[config.mk]
export PLATFORM = ihp-sg13g2
export DESIGN_NAME = hw_output_stream_packer
export DESIGN_NICKNAME = d
export VERILOG_FILES = /design/src/rtl/hw_output_stream_packer_pkg.sv /design/src/rtl/hw_output_stream_packer_fifo.sv /design/src/rtl/hw_output_stream_packer.sv
export SDC_FILE = /design/constraint.sdc
export NUM_CORES = 1
export LEC_CHECK = 0
export BUFFER_PORTS_ARGS = -buffer_cell sg13g2_buf_2
export CORE_MARGIN = 20
export CORE_UTILIZATION = 42
export CTS_CLUSTER_SIZE = 6
export DETAILED_ROUTE_END_ITERATION = 6
export MAX_ROUTING_LAYER = Metal4
export SLEW_MARGIN = 15
export SYNTH_ARGS = -nofsm -noshare
export SYNTH_HDL_FRONTEND = slang
export SYNTH_HIERARCHICAL = 1
export SYNTH_SLANG_ARGS = --single-unit
[constraint.sdc]
create_clock -name clk -period 2.5 [get_ports clk]
set_input_delay 0.125 -clock clk [delete_from_list [all_inputs] [get_ports clk]]
set_output_delay 0.125 -clock clk [all_outputs]
set_load 0.02 [all_outputs]
[src/rtl/hw_output_stream_packer_pkg.sv]
// Shared types for the stencil output packer: FSM state, FIFO entry tags,
// and counter-width helpers.
package hls_stream_pkg;

  typedef enum logic {
    WARMUP = 1'b0,
    STREAM = 1'b1
  } state_t;

  // eof rides along so frame_done tracks the beat that actually leaves
  typedef struct packed {
    logic sof;
    logic eol;
    logic eof;
  } tag_t;

  localparam int DATA_W_DEF = 16;

  typedef struct packed {
    tag_t                  tag;
    logic [DATA_W_DEF-1:0] data;
  } entry_t;

  function automatic int cw(input int n);
    return (n <= 1) ? 1 : $clog2(n);
  endfunction

  localparam int COL_W_DEF = cw(64);
  localparam int ROW_W_DEF = cw(64);
  localparam int SKP_W_DEF = cw(2 + 1);
  localparam int CNT_W_DEF = cw(16 + 1);

endpackage

[src/rtl/hw_output_stream_packer_fifo.sv]
// stream_fifo_sync: synchronous FIFO with a registered head-of-queue output.
// A push into an empty FIFO is visible on dout_o one cycle later.
module stream_fifo_sync #(
  parameter int WIDTH = 19,
  parameter int DEPTH = 16
) (
  input  logic                       clk,
  input  logic                       rst_n,
  input  logic                       push_i,
  input  logic [WIDTH-1:0]           din_i,
  input  logic                       pop_i,
  output logic [WIDTH-1:0]           dout_o,
  output logic                       full_o,
  output logic                       empty_o,
  output logic [$clog2(DEPTH+1)-1:0] count_o
);
  localparam int PW = $clog2(DEPTH);
  localparam int CW = $clog2(DEPTH + 1);

  logic [WIDTH-1:0] mem_q [DEPTH];
  logic [PW-1:0]    wr_q, wr_d;
  logic [PW-1:0]    rd_q, rd_d;
  logic [CW-1:0]    cnt_q, cnt_d;
  logic [WIDTH-1:0] dout_q, dout_d;
  logic             do_push, do_pop;

  assign full_o  = cnt_q == CW'(DEPTH);
  assign empty_o = cnt_q == '0;
  assign count_o = cnt_q;
  assign dout_o  = dout_q;

  // no bypass: a push while full is refused even if a pop frees a slot
  assign do_push = push_i && !full_o;
  assign do_pop  = pop_i && !empty_o;

  always_comb begin
    wr_d   = do_push ? wr_q + PW'(1) : wr_q;
    rd_d   = do_pop ? rd_q + PW'(1) : rd_q;
    cnt_d  = cnt_q + CW'(do_push) - CW'(do_pop);
    dout_d = dout_q;
    if (cnt_d != '0) begin
      if (do_push && (cnt_q - CW'(do_pop)) == '0)
        dout_d = din_i;
      else
        dout_d = mem_q[rd_d];
    end
  end

  always_ff @(posedge clk) begin
    if (do_push)
      mem_q[wr_q] <= din_i;
  end

  always_ff @(posedge clk or negedge rst_n) begin
    if (!rst_n) begin
      wr_q   <= '0;
      rd_q   <= '0;
      cnt_q  <= '0;
      dout_q <= '0;
    end else begin
      wr_q   <= wr_d;
      rd_q   <= rd_d;
      cnt_q  <= cnt_d;
      dout_q <= dout_d;
    end
  end

endmodule

[src/rtl/hw_output_stream_packer.sv]
// Output packer: drops warm-up samples, tags SOF/EOL, buffers for backpressure.
// Define PACKER_STATS_EN to add frame_cnt / drop_cnt outputs.
module hw_output_stream_packer
  import hls_stream_pkg::*;
#(
  parameter int DATA_W     = 16,
  parameter int IMG_W      = 64,
  parameter int IMG_H      = 64,
  parameter int SKIP       = 2,
  parameter int FIFO_DEPTH = 16
) (
  input  logic              clk,
  input  logic              rst_n,
  input  logic              in_valid,
  input  logic [DATA_W-1:0] in_data,
  output logic              out_tvalid,
  input  logic              out_tready,
  output logic [DATA_W-1:0] out_tdata,
  output logic              out_tuser,
  output logic              out_tlast,
  output logic              frame_done,
  output logic              overflow
`ifdef PACKER_STATS_EN
  ,
  output logic [15:0]       frame_cnt,
  output logic [15:0]       drop_cnt
`endif
);
  localparam int COL_W = cw(IMG_W);
  localparam int ROW_W = cw(IMG_H);
  localparam int SKP_W = cw(SKIP + 1);
  localparam int CNT_W = $clog2(FIFO_DEPTH + 1);
  localparam int ENT_W = $bits(tag_t) + DATA_W;
  localparam state_t START = (SKIP == 0) ? STREAM : WARMUP;

  state_t           state_q, state_d;
  logic [COL_W-1:0] col_q, col_d;
  logic [ROW_W-1:0] row_q, row_d;
  logic [SKP_W-1:0] skip_q, skip_d;
  logic             ovf_q, ovf_d;
  logic             done_q, done_d;
  logic             push, pop, drop;
  tag_t             tag_in, out_tag;
  logic [ENT_W-1:0] fifo_dout;
  logic             fifo_full, fifo_empty;
  logic [CNT_W-1:0] fifo_cnt;

  always_comb begin
    state_d = state_q;
    col_d   = col_q;
    row_d   = row_q;
    skip_d  = skip_q;
    push    = 1'b0;
    tag_in  = '0;
    unique case (state_q)
      WARMUP: begin
        if (in_valid) begin
          skip_d = skip_q + SKP_W'(1);
          if (int'(skip_q) == SKIP - 1) begin
            state_d = STREAM;
            skip_d  = '0;
          end
        end
      end
      default: begin
        if (in_valid) begin
          push       = 1'b1;
          tag_in.sof = (col_q == '0) && (row_q == '0);
          tag_in.eol = col_q == COL_W'(IMG_W - 1);
          tag_in.eof = tag_in.eol && (row_q == ROW_W'(IMG_H - 1));
          if (tag_in.eol) begin
            col_d = '0;
            row_d = row_q + ROW_W'(1);
          end else begin
            col_d = col_q + COL_W'(1);
          end
          if (tag_in.eof) begin
            row_d   = '0;
            skip_d  = '0;
            state_d = START;
          end
        end
      end
    endcase
  end

  // geometry advances on a drop too, keeping later frames aligned
  assign drop   = push && fifo_full;
  assign pop    = out_tready && !fifo_empty;
  assign ovf_d  = ovf_q | drop;
  assign done_d = pop && out_tag.eof;

  always_ff @(posedge clk or negedge rst_n) begin
    if (!rst_n) begin
      state_q <= START;
      col_q   <= '0;
      row_q   <= '0;
      skip_q  <= '0;
      ovf_q   <= 1'b0;
      done_q  <= 1'b0;
    end else begin
      state_q <= state_d;
      col_q   <= col_d;
      row_q   <= row_d;
      skip_q  <= skip_d;
      ovf_q   <= ovf_d;
      done_q  <= done_d;
    end
  end

  stream_fifo_sync #(
    .WIDTH (ENT_W),
    .DEPTH (FIFO_DEPTH)
  ) u_fifo (
    .clk     (clk),
    .rst_n   (rst_n),
    .push_i  (push),
    .din_i   ({tag_in, in_data}),
    .pop_i   (pop),
    .dout_o  (fifo_dout),
    .full_o  (fifo_full),
    .empty_o (fifo_empty),
    .count_o (fifo_cnt)
  );

  assign {out_tag, out_tdata} = fifo_dout;
  assign out_tvalid = fifo_cnt != '0;
  assign out_tuser  = out_tag.sof;
  assign out_tlast  = out_tag.eol;
  assign frame_done = done_q;
  assign overflow   = ovf_q;

`ifdef PACKER_STATS_EN
  logic [15:0] frame_cnt_q, drop_cnt_q;

  always_ff @(posedge clk or negedge rst_n) begin
    if (!rst_n) begin
      frame_cnt_q <= '0;
      drop_cnt_q  <= '0;
    end else begin
      if (done_q)
        frame_cnt_q <= frame_cnt_q + 16'd1;
      if (drop && drop_cnt_q != 16'hFFFF)
        drop_cnt_q <= drop_cnt_q + 16'd1;
    end
  end

  assign frame_cnt = frame_cnt_q;
  assign drop_cnt  = drop_cnt_q;
`endif

endmodule

==> reports/results.tsv, run 1 <==
stage	metric	value	unit
timing	Rel. slew slack	76.0	%
timing	max-fanout violation count	1	
cells_and_area	Cell Count, Final, Fillers Out	2046	
worst_setup_path	most used cell, CP	buf_1	
detailed_routing	via/cell ratio	6.19	
floorplan	starting density of the core	42.5	%
timing	final setup TNS	0	ps
detailed_routing	Residual DRC	0	
timing	measured slew at the worst slew-check pin	602	ps
detailed_routing	Final Routed Wirelength	67.6	mm
place	Final GP Congestion	0.586	
worst_setup_path	WP data required	2680	ps
cells_and_area	fill count	4649	
floorplan	I/O Pins	41	
worst_setup_path	maximum fanout along the worst path	8	
yosys	top cells by area, synth	dfrbpq_1, mux2_1, mux4_1	
detailed_routing	vias	12663	
place	# port buffers	40	
power	Sw Share	24.1	%
outcome	status	complete, but fails checks	
cts	# resized after CTS	0	
timing	fin crit period	2110	ps
run	maxcap violations	0	
yosys	biggest area consumer among synthesized cells	dfrbpq_1	
hold_path	Hold Crit Class	in -> reg	
cts	TritonCTS clock tree	built	
yosys	Yosys top cell area share	47.5	%
detailed_routing	Metal4 WL post-DR	1.91	mm
cells_and_area	multi-input logic area	16200	um^2
floorplan	FP Rows	77	
cts	Post-CTS Setup Bufs	0	
yosys	Yosys reg bits	353	
global_routing	first-pass GRT wire length	102	mm
global_routing	GRT Total Usage	10.9	%
worst_setup_path	Critical path buffers and inverters	3	
cells_and_area	FF+latch area	17300	um^2
power	leakage power	3070	nW
cts	clk slew on worst S/H paths	20	ps
power	combinational fraction of design power	31.9	%
worst_setup_path	WS Path Type	reg -> reg	
cells_and_area	antenna cells	0	
worst_setup_path	Slowest-stage cell, CP	nor2b_1	
floorplan	Core ar.	85600	um^2
worst_setup_path	Critical Path End Type	flip-flop	
power	peak supply drop	10.2	mV
yosys	syn avg cell area	23.2	um^2
cells_and_area	nets	2062	
power	Switching Power	0.00654	W
power	clock share of power	24.6	%
yosys	Distinct cells, synth	41	
cts	# clock sinks	353	
place	Post-DP HPWL	50.4	mm
cells_and_area	commonest cells after routing, fill and taps aside	mux2_1, dfrbpq_1, tiehi	
worst_setup_path	CP startpoint kind	flip-flop	
power	Flop pwr share	43.5	%
worst_setup_path	crit path cell chain	or4_1, nor2_1, nor2b_1, buf_1, o21ai_1, buf_8, buf_1, mux2_1, nand4_1, and3_1, nor4_2	
floorplan	die area	112000	um^2
cts	Num CTS Buffers	76	
floorplan	Die X-Extent	334	um
power	Int Power	0.0205	W
timing	fmax	473	MHz
cells_and_area	share of layout cells above drive strength 1	13.8	%
timing	fin crit share	84.5	%
detailed_routing	first-pass detailed-route iteration total	5	
worst_setup_path	largest stage delay on the critical path	230	ps
detailed_routing	Wirelength per Cell	33.0	um
floorplan	# Taps	0	
outcome	failing checks	fanout limit	
timing	Layout Skew	10.1	ps
yosys	Yosys Warn Count	4	
detailed_routing	DR WL Metal3	31.5	mm
global_routing	vias in the first global route	13792	
floorplan	Die Y	334	um
cts	root buf cell	buf_16	
cts	Worst-Skew Late Latency	320	ps
worst_setup_path	Critical Path AT	2290	ps
cts	htree depth	4	
detailed_routing	DR iter-0 viols	644	
global_routing	initial antenna violation count	0	
global_routing	total overflow reported by the global router	0	
detailed_routing	Final ANT Viol Nets	0	
timing	RSZ-0062 raised after global routing	false	
worst_setup_path	R2R Setup Slk	390	ps
cells_and_area	area delta synth->final	14.1	%
cts	Clock Tree Buf Depth	3	
cells_and_area	commonest non-fill, non-tap cell in the layout	mux2_1	
yosys	Cell Area, Synth	36400	um^2
yosys	sequential fraction of the synthesis area	47.5	%
global_routing	largest net degree at the start of global routing	17	
worst_setup_path	Crit path max-delay family	simple AND/OR/NAND/NOR gates	
timing	fin. max-slew vios	0	
timing	# setup viols final	0	
timing	final hold vios	0	
detailed_routing	WL Metal2	34.2	mm
yosys	Cells after Synth	1569	
power	cell area power density	652	nW/um^2
place	dpl cells	1961	
## per-stage QoR
step / cell area (um^2) / worst slack [ps] / hold slack (ps) / total power [W] / utilization (%)
after floorplan: 38600 / 776 / 222 / 0.0190 / -
after global placement: 37800 / 456 / 257 / 0.0203 / 44.2
after detailed placement: 37800 / 419 / 263 / 0.0204 / 44.2
after CTS: 41500 / 385 / 7.52 / 0.0272 / 48.5
after global routing: 41500 / 190 / 8.91 / 0.0282 / 48.5
final: 41500 / 387 / 45.1 / 0.0271 / 48.5
## synthesized netlist by cell type, drive strengths merged
master	n
nor3	31
nor4	29
and2	9
or4	1
mux2	496
nand2b	28
nor2	91
mux4	57
nand3	23
xnor2	15
a21o	4
a21oi	12
inv	11
a22oi	20
or3	2
a221oi	2
or2	99
o21ai	11
nand2	42
nand4	27
buf	168
nor2b	8
tiehi	1
and4	3
nand3b	1
and3	19
dfrbpq	353
xor2	6
## cell type report
cell class | count | share of cell area (%)
clock buffer | 81 | 8.84
clock inverter | 1 | 0.0131
inverter | 11 | 0.148
multi-input combinational | 1036 | 38.9
sequential | 353 | 41.6
tie | 304 | 5.31
timing repair buffer | 260 | 5.15
## metal layers
metal | GRT usage (%) | vias up | part of all wire [%]
Metal1 | - | 6581 | -
Metal5 | - | - | 0
Metal4 | 0.334 | 0 | 2.8
Metal3 | 13.2 | 237 | 47
Metal2 | 18.4 | 5845 | 51
## path summary, 6_finish.rpt
check                                  start                  to  depth (start not counted)
hold reg to reg                    skip_q[1]           skip_q[1]                          2
setup / recovery           u_fifo/count_o[2]   u_fifo/dout_o[15]                         11
hold / removal                    in_data[7]  u_fifo/mem_q[6][7]                          2
max in group asynchronous              rst_n      u_fifo/rd_q[0]                          3
min in group asynchronous              rst_n    u_fifo/dout_o[2]                          1
setup reg to reg           u_fifo/count_o[2]   u_fifo/dout_o[15]                         11
## flip-flops by register name (all words and copies together) (netlist names)
| signal | count |
|---|---|
| col_q | 6 |
| frame_done | 1 |
| overflow | 1 |
| row_q | 6 |
| skip_q | 2 |
| state_q | 1 |
| u_fifo/count_o | 5 |
| u_fifo/dout_o | 19 |
| u_fifo/mem_q | 304 |
| u_fifo/rd_q | 4 |
| u_fifo/wr_q | 4 |
## power by group through the flow
stage | clock network, W | registers, W | logic, W
2_1_floorplan | 0 | 0.0115 | 0.00747
3_3_place_gp | 0 | 0.0118 | 0.00850
3_5_place_dp | 0 | 0.0118 | 0.00858
4_1_cts | 0.00670 | 0.0118 | 0.00865
5_1_grt | 0.00692 | 0.0120 | 0.00929
6_report | 0.00665 | 0.0118 | 0.00865
## repair_timing
action,4_1_cts,5_1_grt
hold buffers,3,0
endpoints found under the setup margin,0,0
hold endpoints to repair,8,0
## cell families after synthesis
logic type | share of synthesized area [%]
other cells | 0.0199
xor+xnor | 0.837
buf+inv | 8.06
compound gates | 1.40
flops | 47.5
mux | 30.9
simple gates | 11.3
No activity file was read; power rests on OpenSTA's default activity.
==> run 2, diff against run 1 <==
--- a/config.mk
+++ b/config.mk
@@ -5,6 +5,7 @@
 export SDC_FILE = /design/constraint.sdc
 export NUM_CORES = 1
 export LEC_CHECK = 0
+export ABC_AREA = 1
 export BUFFER_PORTS_ARGS = -buffer_cell sg13g2_buf_2
 export CORE_MARGIN = 20
 export CORE_UTILIZATION = 42
==> constraint.sdc (replaced) <==
create_clock -name clk -period 2 [get_ports clk]
set_input_delay 0.1 -clock clk [delete_from_list [all_inputs] [get_ports clk]]
set_output_delay 0.1 -clock clk [all_outputs]
set_load 0.02 [all_outputs]
==> run 2 against run 1 <==
Effect of this change: the flow still finishes with violations (fanout limit); synthesized cell count grew 32%; largest power group unchanged; critical endpoint is now overflow; via count grew 21%; maximum frequency grew 9.4%; hold slack gained 5.5 ps; die area shrank 11%; non-clock buffer count grew 119; cell count grew 30%; wire length grew 1.6%; sequential power grew 21%; largest cell class unchanged; critical path type unchanged.
==> reports/results.tsv, run 2 <==
stage	metric	value	unit
outcome	status	complete, but fails checks	
outcome	failing checks	fanout limit	
floorplan	Die X-Extent	315	um
floorplan	I/O Pins	41	
place	pre-CTS WS	-47.1	ps
cts	htree depth	4	
detailed_routing	via/cell ratio	5.75	
timing	fin. max-slew vios	0	
yosys	Cell Area, Synth	31800	um^2
cells_and_area	final instance area	39900	um^2
cells_and_area	max FFs per register	304	
yosys	Main synth FF type	dfrbpq_1	
global_routing	initial antenna violation count	0	
yosys	syn avg cell area	15.3	um^2
run	maxcap violations	0	
global_routing	GRT Total Usage	12.5	%
place	Post-DP HPWL	50.8	mm
place	Final GP Congestion	0.556	
cts	Num CTS Buffers	76	
worst_setup_path	WS Path Type	reg -> reg	
cts	TritonCTS clock tree	built	
detailed_routing	vias	15349	
floorplan	starting density of the core	42.5	%
yosys	Yosys Warn Count	4	
cells_and_area	share of layout cells above drive strength 1	10.5	%
worst_setup_path	CP startpoint kind	flip-flop	
yosys	biggest area consumer among synthesized cells	dfrbpq_1	
worst_setup_path	most used cell, CP	buf_1	
detailed_routing	first-pass detailed-route iteration total	5	
yosys	sequential fraction of the synthesis area	54.5	%
timing	Rel. slew slack	80.0	%
detailed_routing	Final Routed Wirelength	68.7	mm
cells_and_area	commonest non-fill, non-tap cell in the layout	nand2_1	
power	Flop pwr share	43.1	%
power	combinational fraction of design power	31.9	%
floorplan	die area	99200	um^2
power	Switching Power	0.00940	W
global_routing	vias in the first global route	15693	
place	dpl cells	2543	
power	peak supply drop	25.0	mV
worst_setup_path	Critical Path End Type	flip-flop	
floorplan	# Taps	0	
timing	max-fanout violation count	1	
power	Int Power	0.0237	W
timing	measured slew at the worst slew-check pin	503	ps
yosys	top cells by area, synth	dfrbpq_1, nand2_1, o21ai_1	
global_routing	first-pass GRT wire length	106	mm
power	Tot Pwr	0.0331	W
global_routing	GRT Metal4 Usage	0.146	%
floorplan	Core ar.	74700	um^2
cts	Worst-Skew Late Latency	400	ps
cells_and_area	Cell Count, Final, Fillers Out	2670	
power	clock share of power	25.1	%
global_routing	GRT Metal3 Usage	15.0	%
timing	fin crit period	1930	ps
cells_and_area	antenna cells	0	
place	Post-DP Area	35600	um^2
yosys	Distinct cells, synth	29	
timing	fin crit share	96.6	%
cts	# clock sinks	353	
worst_setup_path	largest stage delay on the critical path	180	ps
cts	root buf cell	buf_8	
yosys	count leader, synth	nand2_1	
cells_and_area	Top reg by flops	u_fifo/mem_q	
power	cell area power density	830	nW/um^2
power	leakage power	2420	nW
timing	final setup margin	69.0	ps
worst_setup_path	WP data required	2280	ps
timing	fmax	518	MHz
worst_setup_path	maximum fanout along the worst path	3	
cells_and_area	Util after Layout	53.4	%
floorplan	FP Rows	72	
worst_setup_path	crit path cell chain	buf_2, nor2_2, nand3_1, buf_1, buf_1, buf_1, buf_1, buf_1, buf_1, buf_1, buf_1, buf_1, buf_1, buf_1, buf_1, buf_1, buf_1, buf_1, buf_1, buf_1, buf_1, buf_1, inv_1, a21o_1	
worst_setup_path	Slowest-stage cell, CP	dfrbpq_1	
detailed_routing	Final ANT Viol Nets	0	
cells_and_area	nets	2686	
timing	Layout Skew	8.53	ps
cts	Clock Tree Buf Depth	3	
place	# port buffers	40	
cts	clk slew on worst S/H paths	20	ps
yosys	Yosys reg bits	353	
cells_and_area	area delta synth->final	25.6	%
detailed_routing	DR iter-0 viols	755	
global_routing	total overflow reported by the global router	0	
detailed_routing	Wirelength per Cell	25.7	um
timing	final hold vios	0	
hold_path	Hold Crit Class	in -> reg	
timing	# setup viols final	0	
global_routing	GRT busiest layer	Metal2	
floorplan	Die Y	315	um
yosys	Cells after Synth	2073	
detailed_routing	Residual DRC	0	
yosys	most frequent cells after synthesis	nand2_1, dfrbpq_1, o21ai_1, nand3_1, nand2b_1	
timing	RSZ-0062 raised after global routing	true	
global_routing	Metal2 usage	21.5	%
global_routing	largest net degree at the start of global routing	17	
power	Sw Share	28.4	%
worst_setup_path	Critical Path AT	2210	ps
cells_and_area	commonest cells after routing, fill and taps aside	nand2_1, dfrbpq_1, o21ai_1	
yosys	Yosys top cell area share	54.5	%
## run 2: changes by cell type after synthesis, sizes merged, moves of 28 or more
cell | previous run | this run
o21ai | 11 | 308
inv | 11 | 81
nand2b | 28 | 203
or2 | 99 | 0
nand2 | 42 | 471
mux2 | 496 | 0
nor4 | 29 | 1
nand3b | 1 | 30
nand3 | 23 | 273
mux4 | 57 | 0
## run 2: final timing paths
kind	start	to	slack, ps	depth (start not counted)
min in group asynchronous	rst_n	u_fifo/dout_o[17]	360	2
max	u_fifo/count_o[0]	overflow	70	24
min	in_data[11]	u_fifo/mem_q[14][11]	50	3
min reg2reg	overflow	overflow	280	1
max in group asynchronous	rst_n	u_fifo/dout_o[6]	1020	4
max reg2reg	u_fifo/count_o[0]	overflow	70	24
## run 2: routing by layer
| layer | routed length, um | vias up | share of wire [%] |
|---|---|---|---|
| Metal4 | 2630 | 0 | 3.8 |
| Metal1 | - | 7952 | - |
| Metal3 | 31100 | 389 | 45 |
| Metal2 | 35000 | 7008 | 51 |
| Metal5 | 0 | - | 0 |
## run 2: final cells by class
cell class,count,area [um^2]
fillers,4191,34800
flip-flops and latches,353,17300
multi-input cells,1471,12700
clock buffers,81,3650
repair buffers,379,3540
tie cells,304,2210
inverters,81,450
clock inverters,1,5.44
## run 2: what timing repair did
action | CTS | global route
hold endpoints to repair | 22 | 0
setup buffers | 0 | 35
pin swaps | 0 | 9
resized for setup | 6 | 71
hold buffers | 10 | 0
endpoints found under the setup margin | 6 | 20
## run 2: logic make-up after synthesis
| group | share of synthesized area, % |
|---|---|
| xor+xnor | 0.869 |
| other cells | 0.0229 |
| flops | 54.5 |
| compound gates | 8.97 |
| buf+inv | 5.68 |
| simple gates | 30.0 |
## run 2: worst max-delay path: cells and delay by family (launching register included)
family	cells	cell delay [ps]
buffers and inverters	21	1370
DFF	1	180
and+or+nand+nor	2	160
AOI/OAI and AO/OA	1	90
## run 2: power groups by stage
stage               Sequential, W  Combinational, W  Clock, W
floorplan                  0.0141           0.00667         0
global placement           0.0143           0.00985         0
detailed placement         0.0143            0.0100         0
CTS                        0.0143            0.0101   0.00835
global route               0.0144            0.0118   0.00865
finish                     0.0143            0.0106   0.00830
## run 2: stage by stage
| step | TNS (ps) | hold WS [ps] |
|---|---|---|
| final | 0 | 50.6 |
| after global routing | -491 | 24.3 |
| after CTS | 0 | 16.0 |
| after detailed placement | -106 | 275 |
| after global placement | -49.2 | 273 |
| after floorplan | 0 | 197 |
